## src/rtl/rf_wb_arbiter_pkg.sv

```systemverilog
// Shared definitions for the register-file writeback arbiter and the register file.
// PPP mode encodings must stay in step with the register file's decoder.
package rf_wb_arbiter_pkg;

    localparam int PPP_WIDTH      = 3;
    localparam int DEF_DATA_WIDTH = 64;
    localparam int DEF_ADDR_WIDTH = 5;

    typedef enum logic [PPP_WIDTH-1:0] {
        PPP_A = 3'b000,
        PPP_U = 3'b001,
        PPP_D = 3'b010,
        PPP_E = 3'b011,
        PPP_O = 3'b100
    } ppp_mode_e;

    // Encodings above PPP_O have no meaning to the register file.
    function automatic logic ppp_is_legal(input logic [PPP_WIDTH-1:0] ppp);
        return ppp <= PPP_O;
    endfunction

endpackage

```

## src/rtl/rf_wb_arbiter_if.sv

```systemverilog
// Writeback bus: ALU source, load-return source and the register-file write port.
// The slave modport is the arbiter's view; master is everything around it.
interface rf_wb_arbiter_if
    import rf_wb_arbiter_pkg::*;
#(
    parameter int DATA_WIDTH = DEF_DATA_WIDTH,
    parameter int ADDR_WIDTH = DEF_ADDR_WIDTH
);
    logic                  alu_wb_valid;
    logic                  alu_wb_ready;
    logic [ADDR_WIDTH-1:0] alu_wr_addr;
    logic [DATA_WIDTH-1:0] alu_data;
    logic [PPP_WIDTH-1:0]  alu_ppp;

    logic                  mem_wb_valid;
    logic                  mem_wb_ready;
    logic [ADDR_WIDTH-1:0] mem_wr_addr;
    logic [DATA_WIDTH-1:0] mem_data;
    logic [PPP_WIDTH-1:0]  mem_ppp;

    logic                  rf_wen;
    logic [ADDR_WIDTH-1:0] rf_wr_addr;
    logic [DATA_WIDTH-1:0] rf_data_in;
    logic [PPP_WIDTH-1:0]  rf_ppp_sel;
    logic                  pipe_stall;
    logic                  err_ppp;

    modport slave (
        input  alu_wb_valid, alu_wr_addr, alu_data, alu_ppp,
        input  mem_wb_valid, mem_wr_addr, mem_data, mem_ppp,
        output alu_wb_ready, mem_wb_ready,
        output rf_wen, rf_wr_addr, rf_data_in, rf_ppp_sel, pipe_stall, err_ppp
    );

    modport master (
        output alu_wb_valid, alu_wr_addr, alu_data, alu_ppp,
        output mem_wb_valid, mem_wr_addr, mem_data, mem_ppp,
        input  alu_wb_ready, mem_wb_ready,
        input  rf_wen, rf_wr_addr, rf_data_in, rf_ppp_sel, pipe_stall, err_ppp
    );

endinterface

```

## src/rtl/rf_wb_arbiter_fifo.sv

```systemverilog
// Load-return buffer: synchronous FIFO, no bypass, push ignored while full.
// Pointers carry one wrap bit so full and empty are distinguishable.
module rf_wb_fifo #(
    parameter int DEPTH = 2,
    parameter int WIDTH = 72
) (
    input  logic             clk,
    input  logic             reset,
    input  logic             push_i,
    input  logic             pop_i,
    input  logic [WIDTH-1:0] wdata_i,
    output logic             full_o,
    output logic             empty_o,
    output logic [WIDTH-1:0] rdata_o
);
    localparam int PW = (DEPTH > 1) ? $clog2(DEPTH) : 1;

    logic [PW:0]      wr_ptr_q, rd_ptr_q;
    logic [WIDTH-1:0] mem_q [DEPTH];
    logic             do_push, do_pop;

    assign empty_o = (wr_ptr_q == rd_ptr_q);
    assign full_o  = (wr_ptr_q[PW] != rd_ptr_q[PW]) &&
                     (wr_ptr_q[PW-1:0] == rd_ptr_q[PW-1:0]);
    assign rdata_o = mem_q[rd_ptr_q[PW-1:0]];
    assign do_push = push_i && !full_o;
    assign do_pop  = pop_i && !empty_o;

    always_ff @(posedge clk) begin
        if (reset) begin
            wr_ptr_q <= '0;
            rd_ptr_q <= '0;
        end else begin
            if (do_push) wr_ptr_q <= wr_ptr_q + (PW+1)'(1);
            if (do_pop)  rd_ptr_q <= rd_ptr_q + (PW+1)'(1);
        end
    end

    always_ff @(posedge clk) begin
        if (do_push) mem_q[wr_ptr_q[PW-1:0]] <= wdata_i;
    end

endmodule

```

## src/rtl/rf_wb_arbiter.sv

```systemverilog
// Sole owner of the register-file write port: ALU writebacks first, buffered
// load returns otherwise, with a one-cycle ALU stall when loads starve.
module rf_wb_arbiter
    import rf_wb_arbiter_pkg::*;
#(
    parameter int DATA_WIDTH   = DEF_DATA_WIDTH,
    parameter int ADDR_WIDTH   = DEF_ADDR_WIDTH,
    parameter int FIFO_DEPTH   = 2,
    parameter int STARVE_LIMIT = 4
) (
    input  logic           clk,
    input  logic           reset,
    rf_wb_arbiter_if.slave bus
);
    localparam int ENTRY_W = ADDR_WIDTH + PPP_WIDTH + DATA_WIDTH;
    localparam int CNT_W   = (STARVE_LIMIT > 1) ? $clog2(STARVE_LIMIT) : 1;
    localparam logic [CNT_W-1:0] CNT_LAST = CNT_W'(STARVE_LIMIT - 1);

    logic                  fifo_full, fifo_empty, fifo_push, fifo_pop;
    logic [ENTRY_W-1:0]    head;
    logic [ADDR_WIDTH-1:0] head_addr;
    logic [PPP_WIDTH-1:0]  head_ppp;
    logic [DATA_WIDTH-1:0] head_data;

    logic                  alu_grant, grant, unserved;
    logic [ADDR_WIDTH-1:0] sel_addr;
    logic [DATA_WIDTH-1:0] sel_data;
    logic [PPP_WIDTH-1:0]  sel_ppp;

    logic [CNT_W-1:0]      cnt_q, cnt_d;
    logic                  stall_q, stall_d;
    logic                  rf_wen_q, rf_wen_d;
    logic [ADDR_WIDTH-1:0] rf_addr_q, rf_addr_d;
    logic [DATA_WIDTH-1:0] rf_data_q, rf_data_d;
    logic [PPP_WIDTH-1:0]  rf_ppp_q, rf_ppp_d;
    logic                  err_q, err_d;

    rf_wb_fifo #(
        .DEPTH (FIFO_DEPTH),
        .WIDTH (ENTRY_W)
    ) u_fifo (
        .clk     (clk),
        .reset   (reset),
        .push_i  (fifo_push),
        .pop_i   (fifo_pop),
        .wdata_i ({bus.mem_wr_addr, bus.mem_ppp, bus.mem_data}),
        .full_o  (fifo_full),
        .empty_o (fifo_empty),
        .rdata_o (head)
    );

    assign {head_addr, head_ppp, head_data} = head;

    // A stall cycle belongs to the FIFO; otherwise the ALU always wins.
    assign alu_grant = bus.alu_wb_valid && !stall_q;
    assign fifo_pop  = !fifo_empty && (stall_q || !bus.alu_wb_valid);
    assign fifo_push = bus.mem_wb_valid && !fifo_full;
    assign grant     = alu_grant || fifo_pop;
    assign unserved  = !fifo_empty && !fifo_pop;

    assign bus.alu_wb_ready = alu_grant;
    assign bus.mem_wb_ready = !fifo_full;

    always_comb begin
        sel_addr = alu_grant ? bus.alu_wr_addr : head_addr;
        sel_data = alu_grant ? bus.alu_data    : head_data;
        sel_ppp  = alu_grant ? bus.alu_ppp     : head_ppp;

        cnt_d   = cnt_q;
        stall_d = 1'b0;
        if (!unserved) begin
            cnt_d = '0;
        end else if (cnt_q == CNT_LAST && !stall_q) begin
            stall_d = 1'b1;
            cnt_d   = '0;
        end else begin
            cnt_d = cnt_q + CNT_W'(1);
        end

        // Illegal PPP and r0 writes still consume the grant but never write.
        rf_wen_d  = grant && (sel_addr != '0) && ppp_is_legal(sel_ppp);
        rf_addr_d = grant ? sel_addr : rf_addr_q;
        rf_data_d = grant ? sel_data : rf_data_q;
        rf_ppp_d  = grant ? sel_ppp  : rf_ppp_q;
        err_d     = err_q || (grant && !ppp_is_legal(sel_ppp));
    end

    always_ff @(posedge clk) begin
        if (reset) begin
            cnt_q     <= '0;
            stall_q   <= 1'b0;
            rf_wen_q  <= 1'b0;
            rf_addr_q <= '0;
            rf_data_q <= '0;
            rf_ppp_q  <= '0;
            err_q     <= 1'b0;
        end else begin
            cnt_q     <= cnt_d;
            stall_q   <= stall_d;
            rf_wen_q  <= rf_wen_d;
            rf_addr_q <= rf_addr_d;
            rf_data_q <= rf_data_d;
            rf_ppp_q  <= rf_ppp_d;
            err_q     <= err_d;
        end
    end

    assign bus.rf_wen     = rf_wen_q;
    assign bus.rf_wr_addr = rf_addr_q;
    assign bus.rf_data_in = rf_data_q;
    assign bus.rf_ppp_sel = rf_ppp_q;
    assign bus.pipe_stall = stall_q;
    assign bus.err_ppp    = err_q;

endmodule

```

## src/flat_wrapper.sv

```systemverilog
// flat-port wrapper written by rule: the top's interface ports become plain ports
module rf_wb_arbiter_flat import rf_wb_arbiter_pkg::*;
#(
    parameter int DATA_WIDTH   = DEF_DATA_WIDTH,
    parameter int ADDR_WIDTH   = DEF_ADDR_WIDTH,
    parameter int FIFO_DEPTH   = 2,
    parameter int STARVE_LIMIT = 4
)
  (clk, reset, bus_alu_wb_valid, bus_alu_wr_addr, bus_alu_data, bus_alu_ppp, bus_mem_wb_valid, bus_mem_wr_addr, bus_mem_data, bus_mem_ppp, bus_alu_wb_ready, bus_mem_wb_ready, bus_rf_wen, bus_rf_wr_addr, bus_rf_data_in, bus_rf_ppp_sel, bus_pipe_stall, bus_err_ppp);
  rf_wb_arbiter_if #(.DATA_WIDTH(DATA_WIDTH), .ADDR_WIDTH(ADDR_WIDTH)) bus_i ();
  input  logic clk;
  input  logic reset;
  input wire logic [$bits(bus_i.alu_wb_valid)-1:0] bus_alu_wb_valid;
  input wire logic [$bits(bus_i.alu_wr_addr)-1:0] bus_alu_wr_addr;
  input wire logic [$bits(bus_i.alu_data)-1:0] bus_alu_data;
  input wire logic [$bits(bus_i.alu_ppp)-1:0] bus_alu_ppp;
  input wire logic [$bits(bus_i.mem_wb_valid)-1:0] bus_mem_wb_valid;
  input wire logic [$bits(bus_i.mem_wr_addr)-1:0] bus_mem_wr_addr;
  input wire logic [$bits(bus_i.mem_data)-1:0] bus_mem_data;
  input wire logic [$bits(bus_i.mem_ppp)-1:0] bus_mem_ppp;
  output wire logic [$bits(bus_i.alu_wb_ready)-1:0] bus_alu_wb_ready;
  output wire logic [$bits(bus_i.mem_wb_ready)-1:0] bus_mem_wb_ready;
  output wire logic [$bits(bus_i.rf_wen)-1:0] bus_rf_wen;
  output wire logic [$bits(bus_i.rf_wr_addr)-1:0] bus_rf_wr_addr;
  output wire logic [$bits(bus_i.rf_data_in)-1:0] bus_rf_data_in;
  output wire logic [$bits(bus_i.rf_ppp_sel)-1:0] bus_rf_ppp_sel;
  output wire logic [$bits(bus_i.pipe_stall)-1:0] bus_pipe_stall;
  output wire logic [$bits(bus_i.err_ppp)-1:0] bus_err_ppp;
  assign bus_i.alu_wb_valid = bus_alu_wb_valid;
  assign bus_i.alu_wr_addr = bus_alu_wr_addr;
  assign bus_i.alu_data = bus_alu_data;
  assign bus_i.alu_ppp = bus_alu_ppp;
  assign bus_i.mem_wb_valid = bus_mem_wb_valid;
  assign bus_i.mem_wr_addr = bus_mem_wr_addr;
  assign bus_i.mem_data = bus_mem_data;
  assign bus_i.mem_ppp = bus_mem_ppp;
  assign bus_alu_wb_ready = bus_i.alu_wb_ready;
  assign bus_mem_wb_ready = bus_i.mem_wb_ready;
  assign bus_rf_wen = bus_i.rf_wen;
  assign bus_rf_wr_addr = bus_i.rf_wr_addr;
  assign bus_rf_data_in = bus_i.rf_data_in;
  assign bus_rf_ppp_sel = bus_i.rf_ppp_sel;
  assign bus_pipe_stall = bus_i.pipe_stall;
  assign bus_err_ppp = bus_i.err_ppp;
  rf_wb_arbiter #(.DATA_WIDTH(DATA_WIDTH), .ADDR_WIDTH(ADDR_WIDTH), .FIFO_DEPTH(FIFO_DEPTH), .STARVE_LIMIT(STARVE_LIMIT)) u_core (.clk(clk), .reset(reset), .bus(bus_i));
endmodule
```

## config.mk

```make
export PLATFORM = ihp-sg13g2
export DESIGN_NAME = rf_wb_arbiter_flat
export DESIGN_NICKNAME = d
export VERILOG_FILES = /design/src/rtl/rf_wb_arbiter_pkg.sv /design/src/rtl/rf_wb_arbiter_if.sv /design/src/rtl/rf_wb_arbiter_fifo.sv /design/src/rtl/rf_wb_arbiter.sv /design/src/flat_wrapper.sv
export SDC_FILE = /design/constraint.sdc
export NUM_CORES = 1
export LEC_CHECK = 0
export ABC_AREA = 1
export CAP_MARGIN = 25
export CORE_MARGIN = 20
export CORE_UTILIZATION = 50
export DETAILED_ROUTE_END_ITERATION = 7
export DONT_BUFFER_PORTS = 1
export PLACE_DENSITY_LB_ADDON = 0.12
export SETUP_SLACK_MARGIN = 0.05
export SYNTH_ARGS = -nofsm -noshare
export SYNTH_HDL_FRONTEND = slang
export SYNTH_SLANG_ARGS = --single-unit
```

## constraint.sdc

```tcl
create_clock -name clk -period 2.7 [get_ports clk]
set_input_delay 0.135 -clock clk [delete_from_list [all_inputs] [get_ports clk]]
set_output_delay 0.135 -clock clk [all_outputs]
set_load 0.05 [all_outputs]
```

==> reports/metrics.cfg, run 1 <==
[run_status]
outcome = complete, no violations

[floorplanning]
ioPinCount = 225
die_x_um = 235.4
start_util_pct = 51.82
dieArea_mm2 = 0.05540
nWellTaps = 0
die_h_um = 235.4
core_area_mm2 = 0.03683
std_cell_rows = 50

[yosys]
post_synth.cell_area_avg_um2 = 16.37
synth.distinct_cells = 22
syn_area_mm2 = 0.01909
synthFlopType = dfrbpq_1
yosysSeqAreaShare_pct = 58.01
syn_inst = 1166
ys_ff_latch = 226
ys_warn_count = 1

[timing]
min_period_ns = 1.759
finalSetupTns_ns = 0
rsz0062_at_grt = false
tightest_slew_ns = 0.5484
fanout_violations = 0
fin_skew_ns = 0.005662
fmax_mhz = 568.4
min_period_over_period_pct = 65.16
setup_viol_count_final = 0
hold_viol = 0
slew_viol_final = 0
timing.final.ws_setup_ns = 0.9406
slew_headroom_pct = 78.13

[critical_path]
reg2reg_from = u_core.u_fifo.wr_ptr_q[1]
start_kind = register
reg2reg_to = u_core.u_fifo.mem_q[0][20]
worst_setup_path_end_kind = register
setup.worst_path.class = register to register
endpoint = u_core.u_fifo.mem_q[0][20]
crit_arrival_ns = 1.91
crit_start = u_core.u_fifo.wr_ptr_q[1]
r2r_setup_slack_ns = 0.94
worstPathRequired_ns = 2.85
r2r_cells = 7
path_max_fanout = 8

[route]
drt-initial-drc-count = 397
antenna_left = 0
route.metal3.wl_mm = 17.21
wl_metal2_mm = 21.22
wl_mm = 39.19
drcViolationCount = 0
viasPerCell = 5.468
dr_wl_metal4_um = 766
num_vias = 8710
drt-pass1-iter-count = 5
routedWlPerCell_um = 24.60

[clock_tree]
clock-sinks = 226
cts_buffer_depth = 3
clk_latency_ns = 0.29
cts_resized = 0
cts-root-buf = buf_8
numCtsBuffers = 38
cts_tree = done
postCtsHoldBufs = 113
postCtsSetupBuffers = 0
htreeDepth = 3
cts.reportedPaths.clkPinSlew_ns = 0.02

[cells_and_area]
antenna_cells = 0
drive_gt1_share_pct = 3.390
layout_commonest_cell = o21ai_1
area.growth.synth_to_final_pct = 27.31
final_nets = 1739
post-route-util_pct = 65.97
final_cell_mix = 343 x o21ai_1, 244 x nand2_1, 226 x dfrbpq_1, 226 x tiehi, 125 x buf_1
num-fill-cells = 1765

[placement]
finalWeightedCongestion = 0.5362
io_buffers = 0
place_ws_ns = 0.8981
hpwl_mm = 30.15

[grt]
antenna_found_initial = 0
grt_pass1_wl_mm = 59.21
grt_max_degree = 9
grt_pass1_vias = 8849
grt.total_usage_pct = 9.168
overflow = 0

[job]
max_cap_viol_count = 0

[power]
power_density_mw_per_mm2 = 439.4
leakagePower_uw = 0.9573
ir_worst_vdd_v = 0.008739
power_uw = 10680

[hold_path]
hp-class = input pin to register

-- how the worst min path moves through the flow --
stage	from	slack, ns	cells after the start	end
6_report	bus_alu_data[35]	0.02	2	u_core.bus.rf_data_in[35]
5_1_grt	bus_mem_data[50]	0.003	2	u_core.u_fifo.mem_q[0][50]
4_1_cts	bus_alu_data[35]	0.0002	2	u_core.bus.rf_data_in[35]
3_5_place_dp	reset	0.19	1	u_core.u_fifo.wr_ptr_q[1]
3_3_place_gp	reset	0.19	1	u_core.u_fifo.wr_ptr_q[0]
2_1_floorplan	u_core.cnt_q[0]	0.25	1	u_core.cnt_q[0]
-- routing by layer --
layer | vias to the layer above | global-route usage, % | share of wire (%)
Metal4 | 0 | 0.06333 | 2.0
Metal3 | 151 | 14.52 | 44
Metal2 | 3900 | 23.00 | 54
Metal5 | - | 0 | 0
Metal1 | 4659 | - | -
-- metrics by stage --
step	instances	hold WS [ns]	cell area (um^2)
final	1593	0.01873	24300
after global routing	1593	0.002795	24300
after CTS	1591	0.0002130	24270
after detailed placement	1436	0.1933	20710
after global placement	1436	0.1928	20710
after floorplan	1391	0.2453	20720
-- logic make-up (layout without fill, tap and decap cells) --
logic type	Yosys count	count (layout)	share of synthesized area, %
and+or+nand+nor	352	352	14.36
buffers and inverters	167	369	7.539
DFF	226	226	58.01
xor gates and xnor gates	3	3	0.2282
other	1	226	0.03803
AOI/OAI and AO/OA	417	417	19.82
-- critical path, stage by stage, from the launching register on --
cell and delay [ns]:
dfrbpq_1 0.21, xnor2_1 0.13, nand2b_2 0.22, nand3b_1 0.50
buf_4 0.21, buf_1 0.09, buf_2 0.13, o21ai_1 0.12
-- final cells by class --
type | instances | area [um^2] | area share, %
timing repair buffer | 247 | 2870 | 11.81
tie | 226 | 1640 | 6.750
sequential | 226 | 11070 | 45.56
clock buffer | 42 | 1709 | 7.034
multi-input combinational | 772 | 6568 | 27.03
inverter | 80 | 439.1 | 1.807
-- power breakdown --
part	switching [uW]	internal, uW
logic	809	566
registers	652	5630
clock network	1000	2020
-- state kept, by name, summed over array words and instances, names as in the netlist, named ones only --
name                    flops
u_core.cnt_q                2
u_core.u_fifo.wr_ptr_q      2
u_core.bus.rf_wr_addr       5
u_core.bus.rf_data_in      64
u_core.bus.rf_wen           1
u_core.u_fifo.mem_q       144
u_core.bus.err_ppp          1
u_core.bus.rf_ppp_sel       3
u_core.u_fifo.rd_ptr_q      2
u_core.bus.pipe_stall       1
-- cell usage after synthesis (2+ instances only) --
cell type / n / area, um^2
o21ai_1: 343 / 3112
nand2_1: 244 / 1771
dfrbpq_1: 226 / 11070
inv_1: 78 / 424.6
a21oi_1: 74 / 671.3
nand2b_1: 70 / 635.0
buf_2: 41 / 372.0
buf_1: 23 / 166.9
buf_8: 14 / 330.2
nor2_1: 14 / 101.6
nand3_1: 11 / 99.79
buf_4: 9 / 130.6
nor3_1: 6 / 54.43
inv_2: 2 / 14.52
nand3b_1: 2 / 25.40
nor2b_1: 2 / 18.14
xnor2_1: 2 / 29.03
Note: power is estimated with default switching activity, not from simulation.
==> run 2: changes to the inputs <==
Settings changed: ABC_AREA 1 to 0.
Clock period 2.7 ns to 1.6 ns, I/O delays scaled along.
==> reports/metrics.cfg, run 2 <==
[yosys]
yosysSeqAreaShare_pct = 55.14
ys_warn_count = 1
synth_top_area_share_pct = 55.14
syn_area_mm2 = 0.02008
yosysTopAreaCell = dfrbpq_1
ys_top_cells_by_count = 226 x dfrbpq_1, 160 x mux2_1, 137 x nand2_1, 75 x a21oi_1, 69 x o21ai_1
synthFlopType = dfrbpq_1
syn_inst = 990
post_synth.cell_area_avg_um2 = 20.28
ys_ff_latch = 226
yosys.cell_count.top_type = dfrbpq_1
netlist_top_cells_area = dfrbpq_1 55%, mux2_1 14%, nand2_1 5.0%
synth.distinct_cells = 29

[run_status]
outcome = finished, violations left
violations = negative hold slack, max-fanout violations

[cells_and_area]
area.growth.synth_to_final_pct = 27.75
post-route-util_pct = 65.20
final_nets = 1582
antenna_cells = 0
final_cell_mix = 226 x dfrbpq_1, 226 x tiehi, 160 x mux2_1, 142 x dlygate4sd3_1, 137 x nand2_1
drive_gt1_share_pct = 6.198
num-fill-cells = 1839
largest_reg_flops = 144

[route]
num_vias = 7987
routedWlPerCell_um = 28.50
dr_wl_metal4_um = 458
drt-initial-drc-count = 400
antenna_left = 0
viasPerCell = 5.562
wl_metal2_mm = 22.01
drcViolationCount = 0
drt-pass1-iter-count = 4
wl_mm = 40.92
route.metal3.wl_mm = 18.45

[floorplanning]
die_x_um = 240.4
die_h_um = 240.4
std_cell_rows = 52
core_area_mm2 = 0.03934
ioPinCount = 225
dieArea_mm2 = 0.05779
nWellTaps = 0
start_util_pct = 51.04

[timing]
fanout_violations = 2
slew_headroom_pct = 68.53
finalSetupTns_ns = 0
rsz0062_at_grt = false
slew_viol_final = 0
fmax_mhz = 701.2
tightest_slew_ns = 0.7890
fin_skew_ns = 0.009627
timing.final.ws_setup_ns = 0.1738
min_period_over_period_pct = 89.14
hold_viol = 42
hold_ws_ns = -0.1456
setup_viol_count_final = 0
min_period_ns = 1.426

[job]
max_cap_viol_count = 0

[clock_tree]
numCtsBuffers = 38
cts.reportedPaths.clkPinSlew_ns = 0.03
cts_tree = done
cts_buffer_depth = 3
clock-sinks = 226
clk_latency_ns = 0.29
cts-root-buf = buf_8
htreeDepth = 3

[power]
switching_share_pct = 22.97
p_comb_share_pct = 19.5
p_seq_share_pct = 55.5
leakagePower_uw = 1.056
power_density_mw_per_mm2 = 798.7
ir_worst_vdd_v = 0.01404
power_uw = 20490
clockPowerShare_pct = 25.0
p_sw_uw = 4707
p_int_uw = 15780

[critical_path]
start_kind = register
worst_setup_path_end_kind = register
setup.worst_path.class = register to register
path_max_fanout = 6
crit_arrival_ns = 1.60
worstPathRequired_ns = 1.77

[grt]
grt.total_usage_pct = 9.013
grt_max_degree = 83
grt_pass1_vias = 8460
grt_pass1_wl_mm = 60.63
antenna_found_initial = 0
overflow = 0

[placement]
hpwl_mm = 30.16
place_ws_ns = 0.2150
io_buffers = 0
finalWeightedCongestion = 0.5456

[hold_path]
hp-class = input pin to register

==> run 2: cell types whose count changed after synthesis, sizes merged, moves of 64 or more <==
cell   change
a22oi     +64
and3      +64
inv       -76
mux2     +160
nand2    -108
o21ai    -274
==> run 2: critical path, stage by stage (launching register included) <==
cell,delay (ns)
dfrbpq_1,0.20
xnor2_1,0.11
buf_2,0.14
buf_1,0.16
and3_2,0.18
o21ai_1,0.08
a21oi_1,0.08
dlygate4sd3_1,0.37
==> run 2: layer usage <==
metal | vias to the layer above | part of all wire, % | global-route usage [%]
Metal5 | - | 0 | 0
Metal2 | 3580 | 54 | 22.39
Metal3 | 80 | 45 | 14.50
Metal4 | 0 | 1.1 | 0
Metal1 | 4327 | - | -
==> run 2: final timing paths <==
| kind | start | endpoint | slack, ns | depth (start not counted) |
|---|---|---|---|---|
| setup / recovery | u_core.u_fifo.wr_ptr_q[1] | u_core.bus.rf_data_in[61] | 0.17 | 7 |
| hold / removal | reset | u_core.bus.rf_wr_addr[1] | -0.15 | 1 |
| setup reg to reg | u_core.u_fifo.wr_ptr_q[1] | u_core.bus.rf_data_in[61] | 0.17 | 7 |
| hold reg to reg | u_core.cnt_q[1] | u_core.bus.pipe_stall | 0.29 | 2 |
==> run 2: cell families (layout without fill, tap and decap cells) <==
logic type      Yosys count  in the layout  share of synthesized area [%]
compound gates          210            210                          10.11
xor+xnor                  6              6                         0.4338
buf+inv                  96            317                          6.696
flops                   226            226                          55.14
mux                     160            160                          14.46
other cells               1            226                        0.03615
simple gates            291            291                          13.12
==> run 2: stage by stage <==
step	hold WS, ns	cells	cell area, um^2
floorplan	0.1858	1215	21710
global placement	0.1745	1250	21570
detailed placement	0.1740	1250	21570
CTS	-0.1406	1417	25310
global route	-0.1465	1436	25650
finish	-0.1456	1436	25650
==> run 2: power groups by stage <==
| stage | Combinational (uW) | Sequential, uW | Clock (uW) |
|---|---|---|---|
| 2_1_floorplan | 3290 | 11100 | 0 |
| 3_3_place_gp | 3640 | 11400 | 0 |
| 3_5_place_dp | 3680 | 11500 | 0 |
| 4_1_cts | 3930 | 11400 | 5170 |
| 5_1_grt | 4420 | 11500 | 5370 |
| 6_report | 4000 | 11400 | 5110 |
==> run 2: timing repair <==
item	in CTS	in global routing
setup buffers	1	0
gates resized for setup	0	1
endpoints found under the hold margin	224	55
setup endpoints to repair	1	1
hold buffers	124	19
==> run 2: area by class of cell <==
cell class	count	area (um^2)	share of cell area, %
clock buffer	42	1709	6.663
timing repair buffer	271	3547	13.83
inverter	4	27.22	0.1061
tie	226	1640	6.394
multi-input combinational	667	7657	29.85
sequential	226	11070	43.16
==> run 3: changes to the inputs <==
Settings changed: BUFFER_PORTS_ARGS set to -buffer_cell sg13g2_buf_4, DONT_BUFFER_PORTS 1 to unset, RECOVER_POWER set to 25.
==> reports/metrics.cfg, run 3 (synthesized netlist as in run 2, its figures left out) <==
[placement]
io_buffers = 224
dpl-instance-area_mm2 = 0.02482
finalWeightedCongestion = 0.5435
hpwl_mm = 32.85

[job]
max_cap_viol_count = 0

[clock_tree]
cts.reportedPaths.clkPinSlew_ns = 0.02
htreeDepth = 3
clock-sinks = 226
clk_latency_ns = 0.29
cts-root-buf = buf_8
numCtsBuffers = 38
cts_tree = done
cts_buffer_depth = 3

[cells_and_area]
final_cell_mix = 226 x dfrbpq_1, 226 x tiehi, 192 x buf_1, 160 x mux2_1, 150 x buf_4
largest_reg_flops = 144
area.growth.synth_to_final_pct = 40.77
drive_gt1_share_pct = 14.13
regArea_mm2 = 0.01107
multi_input_area_mm2 = 0.007657
design_area_mm2 = 0.02827
post-route-util_pct = 71.85
num-fill-cells = 1744
final_nets = 1823
antenna_cells = 0

[timing]
rsz0062_at_grt = true
hold_ws_ns = 0.09745
fmax_mhz = 681.5
min_period_ns = 1.467
finalSetupTns_ns = 0
slew_headroom_pct = 88.68
slew_viol_final = 0
fanout_violations = 0
hold_viol = 0
tightest_slew_ns = 0.2838
min_period_over_period_pct = 91.71
fin_skew_ns = 0.009659
setup_viol_count_final = 0

[grt]
antenna_found_initial = 0
overflow = 0
grt_max_degree = 9
grt_pass1_vias = 9466
grt_pass1_wl_mm = 65.93
grt.total_usage_pct = 9.712

[critical_path]
start_kind = register
worst_setup_path_end_kind = register
reg2reg_from = u_core.u_fifo.wr_ptr_q[1]
endpoint = u_core.bus.rf_data_in[16]
worstPathRequired_ns = 1.77
crit_start = u_core.u_fifo.wr_ptr_q[1]
path_max_fanout = 7
r2r_setup_slack_ns = 0.13
setup.worst_path.class = register to register
r2r_cells = 8
crit_arrival_ns = 1.63
reg2reg_to = u_core.bus.rf_data_in[16]

[run_status]
outcome = complete, no violations

[route]
num_vias = 8689
drt-pass1-iter-count = 4
antenna_left = 0
wl_metal2_mm = 24.03
viasPerCell = 5.181
wl_mm = 42.81
drt-initial-drc-count = 483
drcViolationCount = 0
route.metal3.wl_mm = 18.45
routedWlPerCell_um = 25.53
dr_wl_metal4_um = 333

[power]
p_sw_uw = 4774
switching_share_pct = 23.00
p_int_uw = 15980
p_seq_share_pct = 52.2
p_comb_share_pct = 23.4
ir_worst_vdd_v = 0.02509
clockPowerShare_pct = 24.5
power_density_mw_per_mm2 = 734.3
leakagePower_uw = 0.9307

[floorplanning]
nWellTaps = 0
dieArea_mm2 = 0.05779
die_x_um = 240.4
start_util_pct = 51.04
core_area_mm2 = 0.03934
die_h_um = 240.4
std_cell_rows = 52
ioPinCount = 225

[hold_path]
hold_depth = 4
hp-start = bus_alu_wb_valid
hp-class = input pin to register

==> run 3: changes by cell type in the layout (fill, tap and decap cells not counted) <==
| cell | delta |
|---|---|
| buf_16 | -1 |
| dlygate4sd3_1 | -5 |
| buf_1 | +98 |
| buf_4 | +144 |
| inv_4 | -1 |
| buf_8 | -7 |
| inv_2 | +1 |
| buf_2 | +12 |
==> run 3: final cells by class <==
type / count / share of cell area [%]
clock buffers: 42 / 6.047
flip-flops and latches: 226 / 39.17
tie cells: 226 / 5.803
multi-input cells: 667 / 27.09
repair buffers: 512 / 21.81
inverters: 4 / 0.08345
==> run 3: how the worst min path moves through the flow <==
stage / end / slack (ns)
6_report: u_core.u_fifo.rd_ptr_q[1] / 0.1
5_1_grt: u_core.bus.rf_wr_addr[1] / 0.09
4_1_cts: u_core.u_fifo.rd_ptr_q[1] / 0.08
3_5_place_dp: u_core.bus.rf_data_in[39] / 0.25
3_3_place_gp: u_core.bus.rf_data_in[44] / 0.25
2_1_floorplan: u_core.bus.rf_data_in[0] / 0.19
==> run 3: worst max-delay path, cell delays in order, from the launching register on <==
cell      delay [ns]
dfrbpq_1        0.20
xnor2_1         0.17
buf_1           0.11
buf_1           0.16
buf_1           0.17
buf_1           0.19
a22oi_1         0.13
o21ai_1         0.13
a21oi_1         0.08
==> run 3: timing repair <==
action / 4_1_cts / 5_1_grt
hold endpoints to repair: 208 / 0
gates resized for setup: 0 / 9
endpoints found under the setup margin: 1 / 81
setup buffers: 1 / 3
hold buffers: 137 / 0
pin swaps: 0 / 1
==> run 3: power by group through the flow <==
| stage | clock network [uW] | logic, uW | registers, uW |
|---|---|---|---|
| 2_1_floorplan | 0 | 3290 | 11100 |
| 3_3_place_gp | 0 | 4680 | 10900 |
| 3_5_place_dp | 0 | 4770 | 10900 |
| 4_1_cts | 5120 | 5020 | 10900 |
| 5_1_grt | 5320 | 5300 | 11000 |
| 6_report | 5080 | 4850 | 10800 |
==> run 3: through the flow <==
stage	total power [uW]	setup slack [ns]	cells
finish	20760	0.1327	1677
global route	21610	0.01283	1677
CTS	21010	0.06848	1674
detailed placement	15690	0.09752	1494
global placement	15570	0.1376	1494
floorplan	14420	0.4681	1215
==> run 3: metal layers <==
layer / vias to the layer above / share of wire, % / track usage (%)
Metal1: 4801 / - / -
Metal2: 3815 / 56 / 24.66
Metal3: 73 / 43 / 15.21
Metal4: 0 / 0.78 / 0
Metal5: - / 0 / 0
